## src/rtl/mem_ctrl_pkg.sv

```systemverilog
// Package: mem_ctrl_pkg
// Shared types and default constants for the memory access controller.
//   state_t     controller FSM states (also exported on the debug port)
//   ADDR_W_DEF  default RAM address width
//   DATA_W_DEF  default data word width (multiple of 8)
//   BYTES       byte lanes in a default-width word
package mem_ctrl_pkg;

    localparam int ADDR_W_DEF = 9;
    localparam int DATA_W_DEF = 32;
    localparam int BYTES      = DATA_W_DEF / 8;

    typedef enum logic [2:0] {
        IDLE   = 3'd0,
        ACCESS = 3'd1,
        RMW_RD = 3'd2,
        RMW_WR = 3'd3,
        RESP   = 3'd4
    } state_t;

endpackage

```

## src/rtl/mem_byte_merge.sv

```systemverilog
// Module: mem_byte_merge
// Combinational byte-lane merge used by the read-modify-write path.
// Present only when MEM_CTRL_BYTE_WRITE_EN is defined; the controller does
// not instantiate it otherwise.
// Ports:
//   old_word  in   DATA_W     word read back from the RAM
//   new_word  in   DATA_W     store data from the request
//   be        in   DATA_W/8   byte enables, 1 = take the new byte
//   merged    out  DATA_W     per-byte selection of new/old
`ifdef MEM_CTRL_BYTE_WRITE_EN
module mem_byte_merge
    import mem_ctrl_pkg::*;
#(
    parameter int DATA_W = DATA_W_DEF
) (
    input  logic [DATA_W-1:0]   old_word,
    input  logic [DATA_W-1:0]   new_word,
    input  logic [DATA_W/8-1:0] be,
    output logic [DATA_W-1:0]   merged
);

    for (genvar i = 0; i < DATA_W / 8; i++) begin : g_lane
        assign merged[8*i +: 8] = be[i] ? new_word[8*i +: 8] : old_word[8*i +: 8];
    end

endmodule
`endif

```

## src/rtl/mem_access_ctrl.sv

```systemverilog
// Module: mem_access_ctrl
// Sequencer between the CPU datapath and a 512x32 RAM. One load/store is
// accepted per handshake; RAM strobes, address and write data come straight
// from registers so they are stable when the RAM samples on the negedge.
// Load data is captured into rsp_rdata and a one-cycle rsp_valid is returned.
// Optional feature: MEM_CTRL_BYTE_WRITE_EN enables byte-enabled stores
// (full write, no-op, or read-modify-write via mem_byte_merge).
// Ports:
//   clock, clear_n          clock and synchronous active-low reset
//   req_valid/req_ready     request handshake
//   req_write/addr/wdata/be request fields (be used only with the macro)
//   rsp_valid/err/rdata     response pulse, range error flag, load data
//   mem_read/write/addr/wdata, mem_rdata   RAM interface
//   dbg_state               current FSM state
module mem_access_ctrl
    import mem_ctrl_pkg::*;
#(
    parameter int ADDR_W    = ADDR_W_DEF,
    parameter int DATA_W    = DATA_W_DEF,
    parameter int MEM_DEPTH = 512
) (
    input  logic                clock,
    input  logic                clear_n,
    input  logic                req_valid,
    output logic                req_ready,
    input  logic                req_write,
    input  logic [ADDR_W-1:0]   req_addr,
    input  logic [DATA_W-1:0]   req_wdata,
    input  logic [DATA_W/8-1:0] req_be,
    output logic                rsp_valid,
    output logic                rsp_err,
    output logic [DATA_W-1:0]   rsp_rdata,
    output logic                mem_read,
    output logic                mem_write,
    output logic [ADDR_W-1:0]   mem_addr,
    output logic [DATA_W-1:0]   mem_wdata,
    input  logic [DATA_W-1:0]   mem_rdata,
    output state_t              dbg_state
);

    state_t              state, state_n;
    logic                rd_n, wr_n, rsp_valid_n, rsp_err_n;
    logic [ADDR_W-1:0]   addr_n;
    logic [DATA_W-1:0]   wdata_n, rdata_n;
    logic                accept, addr_bad;

`ifdef MEM_CTRL_BYTE_WRITE_EN
    logic [DATA_W/8-1:0] be_q, be_n;
    logic [DATA_W-1:0]   merged;

    // mem_wdata still holds the request data during RMW_RD, so it is the
    // "new" side of the merge; mem_rdata carries the old word.
    mem_byte_merge #(.DATA_W(DATA_W)) u_merge (
        .old_word (mem_rdata),
        .new_word (mem_wdata),
        .be       (be_q),
        .merged   (merged)
    );
`else
    logic unused_be;
    assign unused_be = ^req_be;
`endif

    // Handshake: a request transfers on a posedge where req_valid && req_ready.
    // req_ready depends only on state and clear_n (never on req_valid); the
    // requester holds its fields stable while req_valid is high and unaccepted.
    assign req_ready = clear_n && (state == IDLE || state == RESP);
    assign accept    = req_valid && req_ready;
    assign addr_bad  = (32'(req_addr) >= 32'(MEM_DEPTH));
    assign dbg_state = state;

    always_comb begin
        state_n   = state;
        rd_n      = 1'b0;
        wr_n      = 1'b0;
        addr_n    = mem_addr;
        wdata_n   = mem_wdata;
        rdata_n   = rsp_rdata;
        rsp_err_n = 1'b0;
`ifdef MEM_CTRL_BYTE_WRITE_EN
        be_n      = be_q;
`endif
        case (state)
            IDLE, RESP: begin
                if (accept) begin
                    addr_n  = req_addr;
                    wdata_n = req_wdata;
                    if (addr_bad) begin
                        // Out-of-range: no RAM cycle, answer immediately.
                        state_n   = RESP;
                        rsp_err_n = 1'b1;
                    end else if (!req_write) begin
                        state_n = ACCESS;
                        rd_n    = 1'b1;
                    end else begin
`ifdef MEM_CTRL_BYTE_WRITE_EN
                        if (&req_be) begin
                            state_n = ACCESS;
                            wr_n    = 1'b1;
                        end else if (req_be == '0) begin
                            state_n = RESP;
                        end else begin
                            state_n = RMW_RD;
                            rd_n    = 1'b1;
                            be_n    = req_be;
                        end
`else
                        state_n = ACCESS;
                        wr_n    = 1'b1;
`endif
                    end
                end else begin
                    state_n = IDLE;
                end
            end
            ACCESS: begin
                state_n = RESP;
                // Only loads update the response data.
                if (mem_read) begin
                    rdata_n = mem_rdata;
                end
            end
            RMW_RD: begin
`ifdef MEM_CTRL_BYTE_WRITE_EN
                state_n = RMW_WR;
                wr_n    = 1'b1;
                wdata_n = merged;
`else
                state_n = IDLE;
`endif
            end
            RMW_WR: state_n = RESP;
            default: state_n = IDLE;
        endcase
        rsp_valid_n = (state_n == RESP);
    end

    always_ff @(posedge clock) begin
        if (!clear_n) begin
            state     <= IDLE;
            mem_read  <= 1'b0;
            mem_write <= 1'b0;
            mem_addr  <= '0;
            mem_wdata <= '0;
            rsp_valid <= 1'b0;
            rsp_err   <= 1'b0;
            rsp_rdata <= '0;
`ifdef MEM_CTRL_BYTE_WRITE_EN
            be_q      <= '0;
`endif
        end else begin
            state     <= state_n;
            mem_read  <= rd_n;
            mem_write <= wr_n;
            mem_addr  <= addr_n;
            mem_wdata <= wdata_n;
            rsp_valid <= rsp_valid_n;
            rsp_err   <= rsp_err_n;
            rsp_rdata <= rdata_n;
`ifdef MEM_CTRL_BYTE_WRITE_EN
            be_q      <= be_n;
`endif
        end
    end

endmodule
```

## config.mk

```make
export PLATFORM = asap7
export DESIGN_NAME = mem_access_ctrl
export DESIGN_NICKNAME = d
export VERILOG_FILES = /design/src/rtl/mem_ctrl_pkg.sv /design/src/rtl/mem_byte_merge.sv /design/src/rtl/mem_access_ctrl.sv
export SDC_FILE = /design/constraint.sdc
export NUM_CORES = 1
export LEC_CHECK = 0
export ABC_AREA = 1
export BUFFER_PORTS_ARGS = -buffer_cell BUFx4_ASAP7_75t_R
export CORE_MARGIN = 3
export CORE_UTILIZATION = 45
export CORNER = BC
export CTS_BUF_LIST = BUFx16f_ASAP7_75t_R
export CTS_CLUSTER_DIAMETER = 25
export CTS_CLUSTER_SIZE = 25
export DETAILED_ROUTE_END_ITERATION = 6
export GPL_ROUTABILITY_DRIVEN = 1
export PLACE_DENSITY = 0.72
export RECOVER_POWER = 50
export SYNTH_ARGS = -nofsm -noshare
export SYNTH_HDL_FRONTEND = slang
export SYNTH_HIERARCHICAL = 1
export SYNTH_MINIMUM_KEEP_SIZE = 0
export SYNTH_SLANG_ARGS = --single-unit
```

## constraint.sdc

```tcl
# times in ps, capacitances in fF
create_clock -name clock -period 200 [get_ports clock]
set_clock_uncertainty 20 [all_clocks]
set_input_delay 40 -clock clock [delete_from_list [all_inputs] [get_ports clock]]
set_output_delay 40 -clock clock [all_outputs]
set_load 3 [all_outputs]
```

; Word level (Yosys, flattened, before mapping)
; Index checks and enable logic that the tools add are counted.
[word_totals]
ff_bits = 79
latchBits = 0
mem_bits_rw = 0
romBits = 0
inputBits = 81
out_inout_bits = 81
wordCells = 24
mem_count = 0
[classes]
n_addsub = 0
mul = 0
div = 0
order_cmp = 0
n_eq_ne = 4
n_shift = 0
n_mux = 4
bitwise = 0
n_reduce_logical = 9
[ops]
columns = op, count
row1 = "3-bit equality test, second input constant", 2
row2 = 3-bit case mux with 2 select lines, 1
row3 = 2-bit AND reduction, 2
row4 = 2-bit OR reduction, 2
row5 = "3-bit by 1-bit equality test with 1-bit output, second input constant", 1
row6 = "3-bit by 2-bit equality test with 1-bit output, second input constant", 1
row7 = 3-bit zero test, 1
row8 = 1-bit two-way mux, 3
row9 = 3-bit AND reduction, 1
row10 = 1-bit logical AND, 2
row11 = 1-bit logical OR, 1

; Depth between registers and ports, before layout
; Gate-level depths: netlist of the first run.
[logic_depth]
ltp_word = 7
mapped_depth = 6
depth_no_buf = 4

; Worst setup path before layout of the first run
; Ideal clock, no wire load.
[synth_timing]
path_kind = flip-flop to flip-flop
startpoint = register state[0], in the netlist dbg_state[0]
endpoint = register rsp_rdata[10]
setup_time_ps = 13.9
t_arrival_ps = 128.3
t_required_ps = 166.1
slack_ps = 37.8
path_stages_with_launch = 6
path_buffers = 1
synth_period_minus_slack_ps = 162.2
cell_sequence = DFFHQNx1 -> INVx2 -> NAND2x2 -> BUFx3 -> OAI21x1 -> AOI21x1
[synth_between]
elab_chain_cells = 2
[synth_lines]
columns = item, line_no
row1 = start: declaration, mem_access_ctrl.sv:41  ; state_t state, state_n;
row2 = start signal: assignment, mem_access_ctrl.sv:152  ; state <= state_n;
row3 = 3-bit by 1-bit equality test with 1-bit output, mem_access_ctrl.sv:83  ; case (state)
row4 = 2-bit AND reduction (no source line), -
row5 = end signal: assignment, mem_access_ctrl.sv:159  ; rsp_rdata <= rdata_n;
row6 = end: declaration, mem_access_ctrl.sv:32  ; output logic [DATA_W-1:0] rsp_rdata,
; Every way passes these cells.
; A chain may end at the register's enable or synchronous reset.

; Worst setup path after layout of the first run
[layout_timing]
startpoint = register state[0], in the netlist dbg_state[0]
endpoint = output req_ready
[layout_between]
elab_chain_cells = 3
word_cells_on_any_way = 4
classes_between = eq/ne (1) / reduce/logical (3)
[layout_lines]
columns = item, line_no
row1 = 3-bit equality test or 3-bit zero test (tied branches), mem_access_ctrl.sv:67  ; assign req_ready = clear_n && (state == IDLE || state == RESP);
row2 = 1-bit logical OR (*), mem_access_ctrl.sv:67
row3 = 1-bit logical AND (*), mem_access_ctrl.sv:67
row4 = end: declaration, mem_access_ctrl.sv:25  ; output logic req_ready,
; Every way passes the cells marked *; elsewhere a longest branch is shown, timed or not.

==> results of run 1 <==
## repair_timing
| item | 4_1_cts | 5_1_grt |
|---|---|---|
| pin swaps | 1 | 0 |
| setup buffers | 0 | 8 |
| endpoints found under the setup margin | 2 | 2 |
| hold buffers | 8 | 0 |
| endpoints found under the hold margin | 7 | 0 |
| gates resized for setup | 2 | 0 |
## kinds of logic (layout without fill, tap and decap cells)
family / Yosys count / count (layout) / synth area share [%]
simple gates: 121 / 121 / 26.26
buf+inv: 113 / 281 / 12.51
compound gates: 105 / 105 / 21.58
flops: 77 / 77 / 39.57
other cells: 1 / 2 / 0.07708
## worst reg2reg max path, stage by stage (launching register included)
cell and delay [ps]:
DFFHQNx1 44, BUFx2 67, OAI21x1 40, AOI21x1 11
## area by class of cell
class | instances | area share [%]
multi-input combinational | 226 | 34.94
sequential | 77 | 28.90
timing repair buffer | 185 | 24.26
inverter | 80 | 4.597
clock buffer | 9 | 3.716
tap | 80 | 3.002
clock inverter | 7 | 0.4691
tie | 2 | 0.1126
## layout by cell type (no fill, tap or decap)
master    count
NAND2x1      53
BUFx4       155
INVx1        80
NAND3x1      32
NAND2x2      31
AND3x4        1
BUFx3         8
INVx4         1
OAI21x1      73
BUFx16f       9
TIELOx1       2
BUFx6f       10
NOR2x1        1
AND3x1        2
DFFHQNx1     77
BUFx2        12
NOR2x2        1
AOI21x1      32
INVx2         6
## synth_stat cells (all sizes together)
| cell type | number |
|---|---|
| AND3 | 3 |
| AOI21 | 32 |
| BUF | 33 |
| DFFHQN | 77 |
| INV | 80 |
| NAND2 | 84 |
| NAND3 | 32 |
| NOR2 | 2 |
| OAI21 | 73 |
| TIELO | 1 |
## sequential cells by signal, indices dropped and copies added (netlist names)
register   cells
rsp_rdata     32
mem_write      1
rsp_valid      1
dbg_state      1
mem_read       1
mem_wdata     32
mem_addr       9
## worst paths after layout
check                                    from            end  slack, ps
worst max-delay path             dbg_state[0]      req_ready         10
worst min-delay path            req_wdata[30]  mem_wdata[30]          1
worst max register to register       mem_read   rsp_rdata[8]         11
worst min register to register  rsp_rdata[29]  rsp_rdata[29]         24
## power by group
part / switching, uW / internal (uW)
Sequential: 8.32 / 619
Combinational: 162 / 130
Clock: 247 / 417
Total: 417 / 1170
## routing by layer
metal | wire [um] | track usage, % | vias to the layer above
M5 | 179 | 4.777 | 0
M1 | - | - | 1606
M4 | 285 | 6.048 | 105
M6 | 0 | 0 | 0
M3 | 528 | 8.611 | 234
M2 | 441 | 10.28 | 1954
M7 | 0 | 0 | -
## metrics by stage
| stage | instance area, um^2 | setup WS [ps] | total power, uW |
|---|---|---|---|
| 6_report | 77.70 | 10.22 | 1583 |
| 5_1_grt | 77.70 | 3.637 | 1626 |
| 4_1_cts | 77.07 | 1.168 | 1592 |
| 3_5_place_dp | 73.21 | 20.42 | 929.6 |
| 3_3_place_gp | 73.21 | 20.80 | 927.4 |
| 2_1_floorplan | 56.79 | 37.79 | 810.9 |
==> run_results.csv, run 1 <==
group,metric,value,unit
run,maxCapViolCount,0,
timing,fin_tns_setup,0,ps
drt,drc,0,
final_layout,drive_above_1_share,39.93,%
final_layout,area_growth,36.92,%
drt,vias_per_cell,5.854,
power,p_leak,0.05252,uW
placement,gp_congestion,0.5221,
yosys,netlist_top_cells_area,"DFFHQNx1 (40%), OAI21x1 (15%), NAND3x1 (9.0%), NAND2x1 (8.2%), NAND2x2 (8.0%)",
timing,hold_viol,0,
yosys,yosys_warnings,32,
worst_setup_path,slowest_stage,"DFFHQNx1",
placement,dp_hpwl,1180,um
floorplan,die_h,17.23,um
grt,grt_pass1_wl,2148,um
yosys,synth_cell_type_count,19,
drt,finalWirelength,1435,um
grt,grt_pass1_vias,3837,
placement,dp_cells,634,
final_layout,finalNonFillerCells,666,
drt,ant_nets,0,
timing,min_period,189.8,ps
clocking,numCtsBuffers,9,
clocking,cts_tree,"done",
final_layout,nNetsFinal,662,
floorplan,dieArea,296.8,um^2
placement,port_buffers,155,
clocking,clk_latency,37,ps
timing,post-route-period-util,94.89,%
clocking,clk_path_buf_depth,2,
worst_setup_path,worstPathMaxFanout,4,
yosys,synth_top_cell_by_area,"DFFHQNx1",
worst_setup_path,path_delay_family,"flip-flops",
worst_setup_path,worstPathArrival,130,ps
drt,vias,3899,
clocking,clk_pin_slew,9,ps
final_layout,regArea,22.45,um^2
timing,worst_pin_slew,152.9,ps
drt,dr.pass1.iters,4,
floorplan,ios,162,
timing,rsz0062_at_grt,"false",
clocking,clock-root-buffer,"BUFx16f",
final_layout,diodes,0,
yosys,yosysSeqAreaShare,39.57,%
worst_setup_path,critPathKind,"reg2out",
yosys,synth_top_area_share,39.57,%
floorplan,rows,40,
power,p_per_area,20370,nW/um^2
final_layout,n_fill_cell,652,
final_layout,utilization,64.36,%
floorplan,fp.dieW,17.23,um
worst_setup_path,cp.buffers_inverters,2,
floorplan,initial_core_util,47.00,%
worst_setup_path,cp_num_cells,3,
timing,setup_viol,0,
timing,whs,1.058,ps
grt,grt_start_max_net_pins,41,
worst_setup_path,cp_cell_sequence,"NAND2x1, INVx1, BUFx4",
timing,final-max-slew-violation-count,0,
hold_path,min-delay-path-class,"in2reg",
hold_path,min_path_cells,3,
drt,drt_iter0_drc,104,
clocking,clock_sinks,77,
worst_setup_path,start_kind,"register",
power,vdd_drop_max,11690,uV
yosys,synth_cells,417,
floorplan,core,120.7,um^2
worst_setup_path,cp.required,140,ps
timing,timing.fmax,5269,MHz
outcome,outcome,"finished, final reports clean",
clocking,htreeDepth,3,
grt,grt_usage,5.857,%
yosys,yosys_register_bits,77,
timing,slew_headroom,52.21,%
grt,grt_overflow,0,
worst_setup_path,endpoint_kind,"output port",
yosys,avgSynthCellArea,0.1361,um^2
worst_setup_path,critical_path.max_stage_delay,47,ps
drt,routedWlPerCell,2.155,um
worst_setup_path,r2r_cells,3,
yosys,netlist_area,56.75,um^2
final_layout,multiInputGateArea,27.15,um^2
(Power assumes the default switching activity.)
==> run 2, diff against run 1 <==
--- a/config.mk
+++ b/config.mk
@@ -7,6 +7,7 @@
 export LEC_CHECK = 0
 export ABC_AREA = 1
 export BUFFER_PORTS_ARGS = -buffer_cell BUFx4_ASAP7_75t_R
+export CORE_ASPECT_RATIO = 1.4
 export CORE_MARGIN = 3
 export CORE_UTILIZATION = 45
 export CORNER = BC
==> run 2 against run 1 <==
Hold slack got worse by 0.41 ps. Fmax increased by 0.35%. Total power grew 1.1%. Setup slack improved by 0.66 ps. Critical path type unchanged. Clock-buffer cell count unchanged. Die area is 0.64% higher. Register-to-register slack gained 7 ps. Non-clock buffer count increased by 10. Combinational power increased by 2%. Global-route usage hardly changed.
==> run_results.csv, run 2 (same netlist as run 1, synthesis figures left out) <==
group,metric,value,unit
grt,grt_start_max_net_pins,42,
grt,grt_pass1_wl,2184,um
clocking,numCtsBuffers,9,
drt,finalWirelength,1434,um
drt,dr.pass1.iters,4,
worst_setup_path,cp.required,140,ps
worst_setup_path,cp_cell_sequence,"NAND2x1, INVx1, BUFx4",
worst_setup_path,r2r_cells,5,
worst_setup_path,worstPathArrival,129,ps
final_layout,multiInputGateArea,27.15,um^2
final_layout,final_common_cell,"BUFx4",
timing,min_period,189.1,ps
floorplan,rows,48,
placement,dp_cells,653,
final_layout,regArea,22.45,um^2
grt,grt_usage,5.873,%
drt,vias_per_cell,5.614,
final_layout,nNetsFinal,672,
grt,grt_pass1_vias,3921,
timing,worst_pin_slew,86.34,ps
clocking,clock_sinks,77,
hold_path,min-delay-path-class,"in2reg",
hold_path,min_path_cells,3,
worst_setup_path,start_kind,"register",
outcome,outcome,"finished, final reports clean",
drt,drt_iter0_drc,61,
final_layout,diodes,0,
worst_setup_path,critical_path.max_stage_delay,46,ps
power,vdd_drop_max,6478,uV
floorplan,core,122.5,um^2
final_layout,area_growth,39.18,%
timing,slew_headroom,73.02,%
final_layout,reg_top3,"mem_wdata: 32 flops, rsp_rdata: 32 flops, mem_addr: 9 flops",
final_layout,layout_common_cells,"BUFx4 (155), INVx1 (78), DFFHQNx1 (77), OAI21x1 (73), NAND2x1 (53)",
clocking,cts_tree,"done",
floorplan,fp.dieW,15.49,um
clocking,clk_latency,37,ps
placement,port_buffers,155,
timing,rsz0062_at_grt,"false",
timing,hold_viol,0,
placement,dp_hpwl,1192,um
drt,vias,3885,
final_layout,n_fill_cell,693,
timing,setup_viol,0,
final_layout,utilization,64.49,%
timing,fin_tns_setup,0,ps
timing,post-route-period-util,94.56,%
power,p_leak,0.05313,uW
floorplan,ios,162,
clocking,clock-root-buffer,"BUFx16f",
final_layout,drive_above_1_share,41.28,%
worst_setup_path,slowest_stage,"DFFHQNx1",
grt,grt_overflow,0,
timing,final-max-slew-violation-count,0,
placement,gp_congestion,0.5293,
floorplan,dieArea,298.7,um^2
floorplan,die_h,19.29,um
worst_setup_path,endpoint_kind,"output port",
drt,routedWlPerCell,2.072,um
worst_setup_path,worstPathMaxFanout,4,
timing,whs,0.6431,ps
drt,drc,0,
clocking,clk_pin_slew,10,ps
drt,ant_nets,0,
worst_setup_path,critPathKind,"reg2out",
timing,timing.fmax,5288,MHz
final_layout,finalNonFillerCells,692,
clocking,htreeDepth,3,
run,maxCapViolCount,0,
clocking,clk_path_buf_depth,2,
power,p_per_area,20260,nW/um^2
floorplan,initial_core_util,46.33,%
[run 2: where the power goes]
part / switching (uW) / total [uW] / internal, uW
Combinational: 163 / 296 / 133
Sequential: 8.40 / 627 / 619
Clock: 256 / 677 / 420
[run 2: layer usage]
layer / up-vias / track usage, % / wire (um) / share of wire [%]
M7: - / 0 / 0 / 0
M6: 0 / 0 / 0 / 0
M5: 2 / 3.438 / 144 / 10
M4: 95 / 6.344 / 277 / 19
M3: 217 / 9.681 / 568 / 40
M2: 1945 / 10.01 / 443 / 31
M1: 1626 / - / - / -
[run 2: path summary, 6_finish.rpt]
check / from / to / slack (ps)
setup / recovery: dbg_state[0] / req_ready / 11
hold / removal: req_wdata[12] / mem_wdata[12] / 0.6
setup reg to reg: dbg_state[0] / mem_wdata[15] / 18
hold reg to reg: rsp_rdata[4] / rsp_rdata[4] / 24
[run 2: cell type report]
| type | count | area share, % |
|---|---|---|
| inverters | 80 | 4.523 |
| flip-flops and latches | 77 | 28.43 |
| clock buffers | 9 | 3.655 |
| clock inverters | 7 | 0.5538 |
| multi-input cells | 226 | 34.37 |
| tie cells | 2 | 0.1108 |
| well taps | 96 | 3.544 |
| repair buffers | 195 | 24.81 |
[run 2: critical path, delay by kind of cell (launching register included)]
family / cells / cell delay [ps]
AND/OR/NAND/NOR: 1 / 12
buffers and inverters: 2 / 33
flip-flops: 1 / 46
[run 2: stage by stage]
stage | total power, uW | setup slack [ps] | instance area (um^2)
after detailed placement | 931.0 | 23.21 | 73.88
final | 1600 | 10.88 | 78.98
after CTS | 1606 | 1.718 | 77.30
after floorplan | 810.9 | 37.79 | 56.79
after global placement | 928.2 | 23.98 | 73.88
after global routing | 1642 | 3.701 | 78.98
[run 2: repair_timing]
item                                   4_1_cts  5_1_grt
setup buffers                                0        9
pin swaps                                    1        0
hold buffers                                 1       13
setup endpoints to repair                    2        2
gates resized for setup                      2        0
endpoints found under the hold margin        1       13
cloned                                       0        0
==> run 3, diff against run 2 <==
--- a/config.mk
+++ b/config.mk
@@ -7,16 +7,18 @@
 export LEC_CHECK = 0
 export ABC_AREA = 1
 export BUFFER_PORTS_ARGS = -buffer_cell BUFx4_ASAP7_75t_R
+export CELL_PAD_IN_SITES_DETAIL_PLACEMENT = 1
+export CELL_PAD_IN_SITES_GLOBAL_PLACEMENT = 1
 export CORE_ASPECT_RATIO = 1.4
 export CORE_MARGIN = 3
-export CORE_UTILIZATION = 45
+export CORE_UTILIZATION = 39
 export CORNER = BC
 export CTS_BUF_LIST = BUFx16f_ASAP7_75t_R
 export CTS_CLUSTER_DIAMETER = 25
 export CTS_CLUSTER_SIZE = 25
 export DETAILED_ROUTE_END_ITERATION = 6
 export GPL_ROUTABILITY_DRIVEN = 1
-export PLACE_DENSITY = 0.72
+export PLACE_DENSITY = 0.8
 export RECOVER_POWER = 50
 export SYNTH_ARGS = -nofsm -noshare
 export SYNTH_HDL_FRONTEND = slang
==> run 3 against run 2 <==
Sequential share of layout area rose by 0.44 points. Sequential cell count did not move. Via count rose by 0.72%. Hold slack improved by 0.38 ps. Fmax fell by 2.2%. Final cell count fell by 1.0%. Combinational power fell by 2%. Global-route usage fell by 0.22 points.
==> run_results.csv, run 3 (same netlist as run 1, synthesis figures left out) <==
group,metric,value,unit
floorplan,ios,162,
worst_setup_path,cp.required,140,ps
drt,drt_iter0_drc,95,
clocking,clock_sinks,77,
drt,dr_wl_m3,620,um
drt,vias_per_cell,5.712,
grt,grt_overflow,0,
timing,worst_pin_slew,106.8,ps
grt,grt_usage,5.656,%
floorplan,die_h,20.27,um
final_layout,area_growth,37.13,%
timing,setup_viol,0,
clocking,cts_tree,"done",
timing,fin_tns_setup,0,ps
drt,finalWirelength,1533,um
power,pwr-share-clk,42.6,%
clocking,numCtsBuffers,9,
power,sequentialPowerShare,39.3,%
outcome,outcome,"finished, final reports clean",
timing,post-route-period-util,96.70,%
timing,slew_headroom,66.64,%
final_layout,reg_top3,"mem_wdata: 32 flops, rsp_rdata: 32 flops, mem_addr: 9 flops",
worst_setup_path,endpoint_kind,"output port",
power,p_per_area,20490,nW/um^2
floorplan,initial_core_util,40.59,%
hold_path,min-delay-path-class,"in2reg",
grt,grt_pass1_wl,2308,um
timing,final-max-slew-violation-count,0,
power,vdd_drop_max,8247,uV
power,swShare,26.86,%
drt,routedWlPerCell,2.238,um
final_layout,diodes,0,
floorplan,rows,51,
drt,vias,3913,
drt,wirelength_m2,464,um
timing,hold_viol,0,
timing,timing.fmax,5171,MHz
timing,rsz0062_at_grt,"false",
clocking,clk_latency,36,ps
final_layout,nNetsFinal,659,
placement,dp_hpwl,1280,um
drt,m4WireLength,284,um
placement,place_area,74.08,um^2
power,p_leak,0.05184,uW
power,p_int,1166,uW
drt,dr.pass1.iters,4,
final_layout,layout_common_cells,"BUFx4 (155), INVx1 (80), DFFHQNx1 (76), OAI21x1 (73), NAND2x1 (53)",
floorplan,dieArea,328.3,um^2
clocking,htreeDepth,3,
worst_setup_path,start_kind,"register",
clocking,clk_pin_slew,10,ps
clocking,clk_path_buf_depth,2,
timing,min_period,193.4,ps
power,p_total,1594,uW
placement,gp_congestion,0.5394,
clocking,clock-root-buffer,"BUFx16f",
run,maxCapViolCount,0,
drt,ant_nets,0,
grt,grt_pass1_vias,4076,
floorplan,core,139.8,um^2
worst_setup_path,worstPathArrival,133,ps
drt,drc,0,
floorplan,fp.dieW,16.19,um
final_layout,final_common_cell,"BUFx4",
worst_setup_path,worstPathMaxFanout,12,
worst_setup_path,critPathKind,"reg2out",
power,pwr-share-comb,18.1,%
grt,grt_start_max_net_pins,42,
final_layout,finish.instance_area,77.81,um^2
final_layout,drive_above_1_share,39.79,%
power,power.switching,428.3,uW
placement,port_buffers,155,
run 3: critical path: stages (launching register included):
cell      delay, ps
DFFHQNx1         42
INVx3            23
BUFx4            29
run 3: what timing repair did:
| item | in CTS | in global routing |
|---|---|---|
| hold buffers | 7 | 2 |
| endpoints found under the setup margin | 1 | 0 |
| setup buffers | 2 | 0 |
| hold endpoints to repair | 7 | 2 |
| gates resized for setup | 1 | 0 |
run 3: path summary, 6_finish.rpt:
kind	startpoint	end	slack, ps	depth (start not counted)
setup / recovery	mem_read	mem_read	7	2
hold / removal	req_wdata[22]	mem_wdata[22]	1	3
setup reg to reg	dbg_state[0]	mem_addr[4]	10	4
hold reg to reg	rsp_rdata[9]	rsp_rdata[9]	23	3
run 3: layer usage:
layer / global-route usage, % / share of wire [%] / vias to the layer above
M1: - / - / 1600
M3: 9.644 / 40 / 232
M2: 9.261 / 30 / 2001
M5: 3.594 / 11 / 0
M6: 0 / 0 / 0
M4: 5.864 / 19 / 80
M7: 0 / 0 / -
run 3: power by group through the flow:
stage,clock network [uW],logic (uW),registers (uW)
2_1_floorplan,0,170,641
3_3_place_gp,0,288,641
3_5_place_dp,0,291,642
4_1_cts,687,297,628
5_1_grt,706,303,627
6_report,679,289,627
run 3: metrics by stage:
| step | instances | hold slack, ps | worst slack, ps | utilization [%] |
|---|---|---|---|---|
| final | 685 | 1.019 | 6.596 | 55.66 |
| after global routing | 685 | 0.07029 | 0.7421 | 55.66 |
| after CTS | 683 | 0.1049 | 5.571 | 55.90 |
| after detailed placement | 658 | 23.59 | 19.63 | 52.99 |
| after global placement | 658 | 23.09 | 20.74 | 52.99 |
| after floorplan | 418 | 20.01 | 37.79 | - |
run 3: final cells by class:
type | count | area [um^2]
Fill cell | 1009 | 61.98
Multi-Input combinational cell | 226 | 27.15
Sequential cell | 77 | 22.47
Timing Repair Buffer | 182 | 18.27
Inverter | 80 | 3.558
Tap cell | 102 | 2.974
Clock buffer | 9 | 2.887
Clock inverter | 7 | 0.4228
Tie cell | 2 | 0.08748
